`src/rtl/acq_if.sv`:
```
// acq_if: handshake bundle between acq_sequencer and its neighbours
// (reg_decode controls, capture engine, trigger comparator, LCD renderer).
// The master modport is the sequencer side; the slave modport is the surroundings.
interface acq_if #(
  parameter int unsigned ADDR_W = 14
);
  logic [1:0]        trig_mode;
  logic              stop;
  logic              single_arm;
  logic              cap_start;
  logic              cap_pre_done;
  logic              trig_hit;
  logic [ADDR_W-1:0] trig_addr;
  logic              cap_force;
  logic              cap_done;
  logic [ADDR_W-1:0] trig_pos;
  logic              forced;
  logic              display_en;
  logic              display_done;
  logic [15:0]       frame_cnt;
  logic [2:0]        state;
  logic              err;

  modport master (
    input  trig_mode, stop, single_arm, cap_pre_done, trig_hit, trig_addr,
           cap_done, display_done,
    output cap_start, cap_force, trig_pos, forced, display_en, frame_cnt,
           state, err
  );

  modport slave (
    output trig_mode, stop, single_arm, cap_pre_done, trig_hit, trig_addr,
           cap_done, display_done,
    input  cap_start, cap_force, trig_pos, forced, display_en, frame_cnt,
           state, err
  );
endinterface

```
`src/rtl/acq_sequencer.sv`:
```
// acq_sequencer: run controller for the scope acquisition-to-display loop.
// Arm -> pre-fill -> trigger wait -> post-fill -> display -> holdoff, with
// auto/normal/single trigger modes, stop control and auto forced trigger.
// Optional build macro: ACQ_WATCHDOG_EN adds a PRE/POST timeout with a
// sticky err flag; without it err is tied low and PRE/POST wait forever.
module acq_sequencer #(
  parameter int unsigned ADDR_W       = 14,
  parameter int unsigned AUTO_TIMEOUT = 5000000,
  parameter int unsigned HOLDOFF      = 1000,
  parameter int unsigned WATCHDOG     = 20000000
) (
  input  logic  clk,
  input  logic  rst,
  acq_if.master bus
);

  typedef enum logic [2:0] {
    S_IDLE    = 3'd0,
    S_ARM     = 3'd1,
    S_PRE     = 3'd2,
    S_WAIT    = 3'd3,
    S_POST    = 3'd4,
    S_DISPLAY = 3'd5,
    S_HOLDOFF = 3'd6,
    S_HALT    = 3'd7
  } state_t;

  localparam logic [1:0] MODE_AUTO   = 2'd0;
  localparam logic [1:0] MODE_SINGLE = 2'd2;

  // One shared counter serves auto timeout, holdoff and the watchdog.
  localparam int unsigned MAX_AH  = (AUTO_TIMEOUT > HOLDOFF) ? AUTO_TIMEOUT : HOLDOFF;
  localparam int unsigned MAX_CNT = (MAX_AH > WATCHDOG) ? MAX_AH : WATCHDOG;
  localparam int unsigned CNT_W   = (MAX_CNT < 2) ? 1 : $clog2(MAX_CNT);

  localparam logic [CNT_W-1:0] AUTO_LAST = CNT_W'(AUTO_TIMEOUT - 1);
  localparam logic [CNT_W-1:0] HOLD_LAST = CNT_W'(HOLDOFF - 1);
`ifdef ACQ_WATCHDOG_EN
  localparam logic [CNT_W-1:0] WDOG_LAST = CNT_W'(WATCHDOG - 1);
`endif

  state_t            r_state;
  logic [CNT_W-1:0]  r_cnt;
  logic              r_cap_start;
  logic              r_cap_force;
  logic [ADDR_W-1:0] r_trig_pos;
  logic              r_forced;
  logic              r_display_en;
  logic [15:0]       r_frame_cnt;
`ifdef ACQ_WATCHDOG_EN
  logic              r_err;
`endif

  logic w_auto;
  logic w_single;

  assign w_auto   = (bus.trig_mode == MODE_AUTO);
  assign w_single = (bus.trig_mode == MODE_SINGLE);

  // Sequencer FSM with registered strobes, latches and counters.
  always_ff @(posedge clk) begin
    if (rst) begin
      r_state      <= S_IDLE;
      r_cnt        <= '0;
      r_cap_start  <= 1'b0;
      r_cap_force  <= 1'b0;
      r_trig_pos   <= '0;
      r_forced     <= 1'b0;
      r_display_en <= 1'b0;
      r_frame_cnt  <= '0;
`ifdef ACQ_WATCHDOG_EN
      r_err        <= 1'b0;
`endif
    end else begin
      r_cap_start <= 1'b0;
      r_cap_force <= 1'b0;
      case (r_state)
        S_IDLE: begin
          r_cnt <= '0;
          if (bus.stop) begin
            r_state <= S_HALT;
          end else begin
            r_state     <= S_ARM;
            r_cap_start <= 1'b1;
          end
        end

        S_ARM: begin
          r_cnt      <= '0;
          r_forced   <= 1'b0;
          r_trig_pos <= '0;
          r_state    <= bus.stop ? S_HALT : S_PRE;
        end

        S_PRE: begin
          if (bus.stop) begin
            r_state <= S_HALT;
            r_cnt   <= '0;
          end else if (bus.cap_pre_done) begin
            r_state <= S_WAIT;
            r_cnt   <= '0;
          end
`ifdef ACQ_WATCHDOG_EN
          else if (r_cnt == WDOG_LAST) begin
            r_err       <= 1'b1;
            r_state     <= S_ARM;
            r_cap_start <= 1'b1;
            r_cnt       <= '0;
          end else begin
            r_cnt <= r_cnt + CNT_W'(1);
          end
`endif
        end

        S_WAIT: begin
          if (bus.stop) begin
            r_state <= S_HALT;
            r_cnt   <= '0;
          end else if (bus.trig_hit) begin
            r_trig_pos <= bus.trig_addr;
            r_forced   <= 1'b0;
            r_state    <= S_POST;
            r_cnt      <= '0;
          end else if (w_auto) begin
            if (r_cnt == AUTO_LAST) begin
              r_cap_force <= 1'b1;
              r_trig_pos  <= bus.trig_addr;
              r_forced    <= 1'b1;
              r_state     <= S_POST;
              r_cnt       <= '0;
            end else begin
              r_cnt <= r_cnt + CNT_W'(1);
            end
          end else begin
            r_cnt <= '0;
          end
        end

        S_POST: begin
          if (bus.stop) begin
            r_state <= S_HALT;
            r_cnt   <= '0;
          end else if (bus.cap_done) begin
            r_state <= S_DISPLAY;
            r_cnt   <= '0;
          end
`ifdef ACQ_WATCHDOG_EN
          else if (r_cnt == WDOG_LAST) begin
            r_err       <= 1'b1;
            r_state     <= S_ARM;
            r_cap_start <= 1'b1;
            r_cnt       <= '0;
          end else begin
            r_cnt <= r_cnt + CNT_W'(1);
          end
`endif
        end

        S_DISPLAY: begin
          r_cnt <= '0;
          if (bus.display_done) begin
            r_display_en <= 1'b0;
            r_frame_cnt  <= r_frame_cnt + 16'd1;
            if (w_single || bus.stop) begin
              r_state <= S_HALT;
            end else if (HOLDOFF != 0) begin
              r_state <= S_HOLDOFF;
            end else begin
              r_state     <= S_ARM;
              r_cap_start <= 1'b1;
            end
          end else begin
            r_display_en <= 1'b1;
          end
        end

        S_HOLDOFF: begin
          if (bus.stop) begin
            r_state <= S_HALT;
            r_cnt   <= '0;
          end else if (r_cnt == HOLD_LAST) begin
            r_state     <= S_ARM;
            r_cap_start <= 1'b1;
            r_cnt       <= '0;
          end else begin
            r_cnt <= r_cnt + CNT_W'(1);
          end
        end

        S_HALT: begin
          r_cnt        <= '0;
          r_display_en <= 1'b0;
          if (!bus.stop && (!w_single || bus.single_arm)) begin
            r_state     <= S_ARM;
            r_cap_start <= 1'b1;
          end
        end

        default: begin
          r_state <= S_IDLE;
          r_cnt   <= '0;
        end
      endcase
    end
  end

  assign bus.cap_start  = r_cap_start;
  assign bus.cap_force  = r_cap_force;
  assign bus.trig_pos   = r_trig_pos;
  assign bus.forced     = r_forced;
  assign bus.display_en = r_display_en;
  assign bus.frame_cnt  = r_frame_cnt;
  assign bus.state      = r_state;
`ifdef ACQ_WATCHDOG_EN
  assign bus.err        = r_err;
`else
  assign bus.err        = 1'b0;
`endif

endmodule
```
`src/flat_wrapper.sv`:
```
// flat-port wrapper written by rule: the top's interface ports become plain ports
module acq_sequencer_flat 
#(
  parameter int unsigned ADDR_W       = 14,
  parameter int unsigned AUTO_TIMEOUT = 5000000,
  parameter int unsigned HOLDOFF      = 1000,
  parameter int unsigned WATCHDOG     = 20000000
)
  (clk, rst, bus_trig_mode, bus_stop, bus_single_arm, bus_cap_pre_done, bus_trig_hit, bus_trig_addr, bus_cap_done, bus_display_done, bus_cap_start, bus_cap_force, bus_trig_pos, bus_forced, bus_display_en, bus_frame_cnt, bus_state, bus_err);
  acq_if #(.ADDR_W(ADDR_W)) bus_i ();
  input  logic clk;
  input  logic rst;
  input wire logic [$bits(bus_i.trig_mode)-1:0] bus_trig_mode;
  input wire logic [$bits(bus_i.stop)-1:0] bus_stop;
  input wire logic [$bits(bus_i.single_arm)-1:0] bus_single_arm;
  input wire logic [$bits(bus_i.cap_pre_done)-1:0] bus_cap_pre_done;
  input wire logic [$bits(bus_i.trig_hit)-1:0] bus_trig_hit;
  input wire logic [$bits(bus_i.trig_addr)-1:0] bus_trig_addr;
  input wire logic [$bits(bus_i.cap_done)-1:0] bus_cap_done;
  input wire logic [$bits(bus_i.display_done)-1:0] bus_display_done;
  output wire logic [$bits(bus_i.cap_start)-1:0] bus_cap_start;
  output wire logic [$bits(bus_i.cap_force)-1:0] bus_cap_force;
  output wire logic [$bits(bus_i.trig_pos)-1:0] bus_trig_pos;
  output wire logic [$bits(bus_i.forced)-1:0] bus_forced;
  output wire logic [$bits(bus_i.display_en)-1:0] bus_display_en;
  output wire logic [$bits(bus_i.frame_cnt)-1:0] bus_frame_cnt;
  output wire logic [$bits(bus_i.state)-1:0] bus_state;
  output wire logic [$bits(bus_i.err)-1:0] bus_err;
  assign bus_i.trig_mode = bus_trig_mode;
  assign bus_i.stop = bus_stop;
  assign bus_i.single_arm = bus_single_arm;
  assign bus_i.cap_pre_done = bus_cap_pre_done;
  assign bus_i.trig_hit = bus_trig_hit;
  assign bus_i.trig_addr = bus_trig_addr;
  assign bus_i.cap_done = bus_cap_done;
  assign bus_i.display_done = bus_display_done;
  assign bus_cap_start = bus_i.cap_start;
  assign bus_cap_force = bus_i.cap_force;
  assign bus_trig_pos = bus_i.trig_pos;
  assign bus_forced = bus_i.forced;
  assign bus_display_en = bus_i.display_en;
  assign bus_frame_cnt = bus_i.frame_cnt;
  assign bus_state = bus_i.state;
  assign bus_err = bus_i.err;
  acq_sequencer #(.ADDR_W(ADDR_W), .AUTO_TIMEOUT(AUTO_TIMEOUT), .HOLDOFF(HOLDOFF), .WATCHDOG(WATCHDOG)) u_core (.clk(clk), .rst(rst), .bus(bus_i));
endmodule
```
`config.mk`:
```
export PLATFORM = asap7
export DESIGN_NAME = acq_sequencer_flat
export DESIGN_NICKNAME = d
export VERILOG_FILES = /design/src/rtl/acq_if.sv /design/src/rtl/acq_sequencer.sv /design/src/flat_wrapper.sv
export SDC_FILE = /design/constraint.sdc
export NUM_CORES = 1
export LEC_CHECK = 0
export BUFFER_PORTS_ARGS = -buffer_cell BUFx2_ASAP7_75t_R
export CORE_MARGIN = 0.5
export CORE_UTILIZATION = 25
export CORNER = WC
export DETAILED_ROUTE_END_ITERATION = 10
export MAX_ROUTING_LAYER = M5
export PLACE_DENSITY_LB_ADDON = 0.25
export SLEW_MARGIN = 0
export SYNTH_ARGS = -nofsm -noshare
export SYNTH_HDL_FRONTEND = slang
export SYNTH_SLANG_ARGS = --single-unit
export TNS_END_PERCENT = 30
```
`constraint.sdc`:
```
# times in ps, capacitances in fF
create_clock -name clk -period 590 [get_ports clk]
set_clock_uncertainty 20 [all_clocks]
set_input_delay 88.5 -clock clk [delete_from_list [all_inputs] [get_ports clk]]
set_output_delay 88.5 -clock clk [all_outputs]
set_load 10 [all_outputs]
```
==> results of run 1 <==
## power breakdown
part | internal [mW] | switching, mW | leakage [nW]
combinational | 0.0227 | 0.0424 | 533
clock | 0.0374 | 0.0336 | 27.1
sequential | 0.104 | 0.00305 | 157
## worst max-delay path, stage by stage, from the launching register on
cell and delay, ps:
DFFHQNx1 93, OR4x1 74, OR3x1 53, OR5x1 103
OR3x1 93, XOR2x2 68, AND2x2 29
## per-stage QoR
stage / hold slack (ps) / power, mW / setup WS (ps)
3_5_place_dp: 76.9 / 0.177 / 42.3
5_1_grt: 5.04 / 0.252 / 23.5
2_1_floorplan: 62.3 / 0.166 / 26.7
4_1_cts: 7.13 / 0.246 / 40.0
3_3_place_gp: 77.0 / 0.177 / 45.1
6_report: 9.91 / 0.244 / 35.2
## cell usage after synthesis, types with 5 or more instances
cell type	number	area (um^2)
OA211x2	9	1.05
OR2x2	12	1.05
OR4x1	19	1.94
XNOR2x2	6	0.962
OR5x1	6	0.700
OA21x2	17	1.74
OAI21x1	15	1.75
XOR2x2	5	0.802
NOR2x1	21	1.84
AND2x2	12	1.05
AO21x1	6	0.525
OR3x1	22	1.92
AND3x1	42	3.67
BUFx2	21	1.53
NAND2x1	21	1.84
DFFHQNx1	62	18.1
AND4x1	6	0.612
INVx1	51	2.23
## layout make-up
cell class | instances | share of cell area (%)
clock buffers | 14 | 2.98
multi-input cells | 228 | 43.1
flip-flops and latches | 62 | 33.9
inverters | 51 | 4.19
repair buffers | 75 | 10.4
tie cells | 1 | 0.0821
well taps | 98 | 5.36
## metal layers
metal	part of all wire [%]	global-route usage [%]
M2	44	12.7
M3	44	9.74
M4	8.4	2.12
M5	3.4	2.34
M6	0	-
M7	0	-
## cells by family after synthesis
kind of cell    after synthesis  share of synthesized area, %
buf+inv                      75                          8.98
simple gates                162                          32.8
xor+xnor                     12                          4.30
flops                        62                          40.1
compound gates               54                          13.8
other cells                   1                        0.0969
## registers in the layout (all words and copies together), names as in the netlist
signal	cells
u_core.r_cnt	25
u_core.bus.frame_cnt	16
u_core.bus.trig_pos	14
u_core.bus.state	3
u_core.bus.cap_force	1
u_core.bus.cap_start	1
u_core.bus.display_en	1
u_core.bus.forced	1
## worst paths after layout
check	slack [ps]	to	from
max	35	u_core.r_cnt[16]$_SDFFE_PP0P_	u_core.r_cnt[2]$_SDFFE_PP0P_
min	10	u_core.bus.cap_start$_SDFF_PP0_	bus_stop
max reg2reg	35	u_core.r_cnt[16]$_SDFFE_PP0P_	u_core.r_cnt[2]$_SDFFE_PP0P_
min reg2reg	79	u_core.r_cnt[5]$_SDFFE_PP0P_	u_core.r_cnt[5]$_SDFFE_PP0P_
==> impl_metrics.yaml, run 1 <==
floorplanning:
  ios: 62
  die_y_um: 14.4
  dieWidth_um: 14.4
  initial_utilization_pct: 25.5
  fp.dieArea_um2: 208
  core_area_um2: 177
  std_cell_rows: 49
place:
  place_inst: 515
  dpl_cell_area_um2: 51.7
  place_hpwl_um: 652
  gp_congestion: 0.584
  port_buffers: 60
run_status:
  status: "completed"
drt:
  vias: 3285
  drtAntennaViolNets: 0
  dr_wl_m3_um: 390
  drc: 0
  routedWlPerCell_um: 1.68
  wl_m4_um: 75
  wl_m2_um: 392
  drt-vias-per-instance: 6.21
  drtPass1Iterations: 4
  finalWirelength_um: 888
  drt_iter0_drc: 37
finish:
  final_common_cell: "BUFx2"
  fillCellCount: 823
  antenna_cells: 0
  design_area_um2: 53.3
  fin_cells: 529
  fin_nets: 452
  seq_area_um2: 18.1
  fin_util_pct: 30.1
  multiInputGateArea_um2: 22.9
  drive_gt1_share_pct: 35.5
  area_delta_synth_final_pct: 18.1
  final_cell_mix: "BUFx2 (76), DFFHQNx1 (62), INVx1 (51), AND3x1 (42), OR3x1 (22)"
setup_path:
  critPathKind: "reg2reg"
  critPathMaxFanout: 9
  worstPathRequired_ps: 641
  cp-end-kind: "flop"
  worst_setup_path_start_kind: "flop"
  r2r_cells: 6
  crit_arrival_ps: 606
synth:
  ys.flop_type: "DFFHQNx1"
  avgSynthCellArea_um2: 0.123
  yosysUniqueCellTypes: 27
  yosysSeqAreaShare_pct: 40.1
  ys_warn_count: 1
  synth-seq-cells: 62
  netlist_instances: 366
  synthArstFlopShare_pct: 0
  synth_area_um2: 45.1
  syn_nets: 390
timing:
  relSlewSlack_pct: 50.0
  max_freq_mhz: 1800
  hold_violations: 0
  rsz0062_at_grt: "no"
  period_minus_slack_ps: 555
  period_share_pct: 94.0
  finalSetupViolCount: 0
  setup_tns_ps: 0
  worst_pin_slew_ps: 160
  slew_violations: 0
cts:
  ctsResizeCount: 0
  root_buffer: "BUFx4"
  cts_tree: "built"
  cts_setup_buffers: 0
  clkSlewWorstSetupHoldPaths_ps: 31
  cts-buffers-inserted: 9
  clk_latency_ps: 90
  ctsLongestPathBuffers: 2
  cts_sinks: 62
  cts_hold_buf: 0
  cts-htree-levels: 3
global_routing:
  globalRouteTotalUtil_pct: 7.08
  overflow: 0
  grt_pass1_wl_um: 1460
  grt_pass1_vias: 3059
  grt_start_max_net_pins: 30
hold_path:
  whs_path_depth: 2
  holdCritPathClass: "in2reg"
power:
  ir_drop_mv: 0.876
  powerDensity_nw_per_um2: 4580
  p_leak_nw: 717
job:
  cap_viol_max_count: 0
No activity file was read; power rests on OpenSTA's default activity.
==> run 2: changes to the inputs <==
--- a/config.mk
+++ b/config.mk
@@ -10,6 +10,7 @@
 export CORE_UTILIZATION = 25
 export CORNER = WC
 export DETAILED_ROUTE_END_ITERATION = 10
+export GPL_TIMING_DRIVEN = 0
 export MAX_ROUTING_LAYER = M5
 export PLACE_DENSITY_LB_ADDON = 0.25
 export SLEW_MARGIN = 0
==> impl_metrics.yaml, run 2 (synthesis results as in run 1) <==
cts:
  cts_sinks: 62
  clkSlewWorstSetupHoldPaths_ps: 33
  cts_tree: "built"
  ctsLongestPathBuffers: 2
  root_buffer: "BUFx4"
  cts-buffers-inserted: 9
  cts-htree-levels: 3
  clk_latency_ps: 91
place:
  place_ws_ps: -15.6
  gp_congestion: 0.574
  dpl_cell_area_um2: 52.3
  place_hpwl_um: 680
  port_buffers: 59
timing:
  rsz0062_at_grt: "no"
  slew_violations: 0
  relSlewSlack_pct: 71.6
  hold_violations: 0
  period_share_pct: 96.8
  worst_pin_slew_ps: 90.9
  setup_tns_ps: 0
  finalSetupViolCount: 0
  setup_slack_ps: 19.0
  max_freq_mhz: 1750
  hold-worst-slack_ps: 8.50
  period_minus_slack_ps: 571
drt:
  dr_wl_m3_um: 414
  drc: 0
  drtPass1Iterations: 2
  vias: 3280
  drt_iter0_drc: 62
  finalWirelength_um: 922
  routedWlPerCell_um: 1.70
  wl_m2_um: 412
  wl_m4_um: 66
  drt-vias-per-instance: 6.05
  drtAntennaViolNets: 0
finish:
  drive_gt1_share_pct: 37.4
  final_cell_mix: "BUFx2 (83), DFFHQNx1 (62), INVx1 (51), AND3x1 (42), OR3x1 (22)"
  area_delta_synth_final_pct: 20.6
  fin_nets: 463
  design_area_um2: 54.4
  largest_reg_flops: 25
  largest-register: "u_core.r_cnt"
  antenna_cells: 0
  final_common_cell: "BUFx2"
global_routing:
  grt_start_max_net_pins: 11
  top_usage_layer: "M2"
  overflow: 0
  grtUsagem3_pct: 9.97
  globalRouteTotalUtil_pct: 7.30
  grt_pass1_wl_um: 1500
  grtUsagem4_pct: 2.00
  grt_pass1_vias: 3056
  m2_usage_pct: 13.7
hold_path:
  hold-path-endpoint: "u_core.bus.cap_start$_SDFF_PP0_"
  holdCritPathClass: "in2reg"
  whs_path_depth: 2
  worstHoldStart: "bus_stop"
floorplanning:
  ios: 62
  initial_utilization_pct: 25.5
  dieWidth_um: 14.4
  fp.dieArea_um2: 208
  die_y_um: 14.4
  core_area_um2: 177
  std_cell_rows: 49
setup_path:
  crit_chain: "OR4x1 -> OR3x1 -> OR5x1 -> OR3x1 -> BUFx2 -> OAI21x1 -> OA211x2 -> BUFx2"
  regToRegStartpoint: "u_core.r_cnt[1]$_SDFFE_PP0P_"
  crit_arrival_ps: 622
  crit_buf_inv: 2
  cp_top_family: "simple AND/OR/NAND/NOR gates"
  critPathKind: "reg2reg"
  r2r-end: "u_core.r_cnt[20]$_SDFFE_PP0P_"
  critPathMaxFanout: 9
  critPathSlowestCell: "DFFHQNx1"
  reg2reg_slack_ps: 19
  r2r_cells: 8
  worst_setup_path_start_kind: "flop"
  max_stage_delay_ps: 100
  worstPathRequired_ps: 641
  cp-end-kind: "flop"
run_status:
  status: "completed"
job:
  cap_viol_max_count: 0
power:
  p_total_mw: 0.257
  powerDensity_nw_per_um2: 4720
  p_leak_nw: 745
  ir_drop_mv: 1.15
-- run 2: final cells by class --
| type | instances | area (um^2) |
|---|---|---|
| fillers | 870 | 123 |
| tie cells | 1 | 0.0437 |
| clock inverters | 1 | 0.0729 |
| multi-input cells | 228 | 22.9 |
| well taps | 98 | 2.86 |
| plain buffers | 24 | 1.84 |
| flip-flops and latches | 62 | 18.1 |
| clock buffers | 15 | 1.84 |
| repair buffers | 62 | 4.52 |
| inverters | 51 | 2.23 |
-- run 2: worst max path at each step --
stage / endpoint / start / cells past startpoint
2_1_floorplan: u_core.r_cnt[17]$_SDFFE_PP0P_ / u_core.bus.state[1]$_SDFFE_PP0P_ / 8
3_3_place_gp: u_core.bus.trig_pos[11]$_SDFFE_PP0P_ / u_core.r_cnt[0]$_SDFFE_PP0P_ / 7
3_5_place_dp: u_core.bus.trig_pos[10]$_SDFFE_PP0P_ / u_core.r_cnt[0]$_SDFFE_PP0P_ / 7
4_1_cts: u_core.r_cnt[20]$_SDFFE_PP0P_ / u_core.r_cnt[0]$_SDFFE_PP0P_ / 8
5_1_grt: u_core.r_cnt[21]$_SDFFE_PP0P_ / u_core.bus.state[1]$_SDFFE_PP0P_ / 8
6_report: u_core.r_cnt[20]$_SDFFE_PP0P_ / u_core.r_cnt[1]$_SDFFE_PP0P_ / 8
-- run 2: worst reg2reg max path, stage delays in order (launching register included) --
cell,delay (ps)
DFFHQNx1,100
OR4x1,75
OR3x1,65
OR5x1,99
OR3x1,54
BUFx2,48
OAI21x1,25
OA211x2,41
BUFx2,26
-- run 2: per-layer routing --
metal / vias up / share of wire [%]
M1: 1369 / -
M2: 1748 / 45
M3: 130 / 45
M4: 33 / 7.2
M5: 0 / 3.0
M6: 0 / 0
M7: - / 0
-- run 2: power breakdown --
| part | total, mW | switching (mW) | leakage, nW | internal (mW) |
|---|---|---|---|---|
| registers | 0.106 | 0.00181 | 157 | 0.104 |
| logic | 0.0709 | 0.0454 | 554 | 0.0249 |
| clock network | 0.0802 | 0.0356 | 33.4 | 0.0446 |
-- run 2: stage by stage --
stage                     instances  util (%)
after floorplan                 366         -
after CTS                       541      30.7
final                           542      30.7
after global routing            542      30.7
after global placement          523      29.5
after detailed placement        523      29.5
-- run 2: timing repair --
action,in CTS,in global routing
cloned,0,0
hold buffers,0,0
setup buffers,2,1
resized for setup,1,0
pin swaps,1,1
setup endpoints to repair,10,3
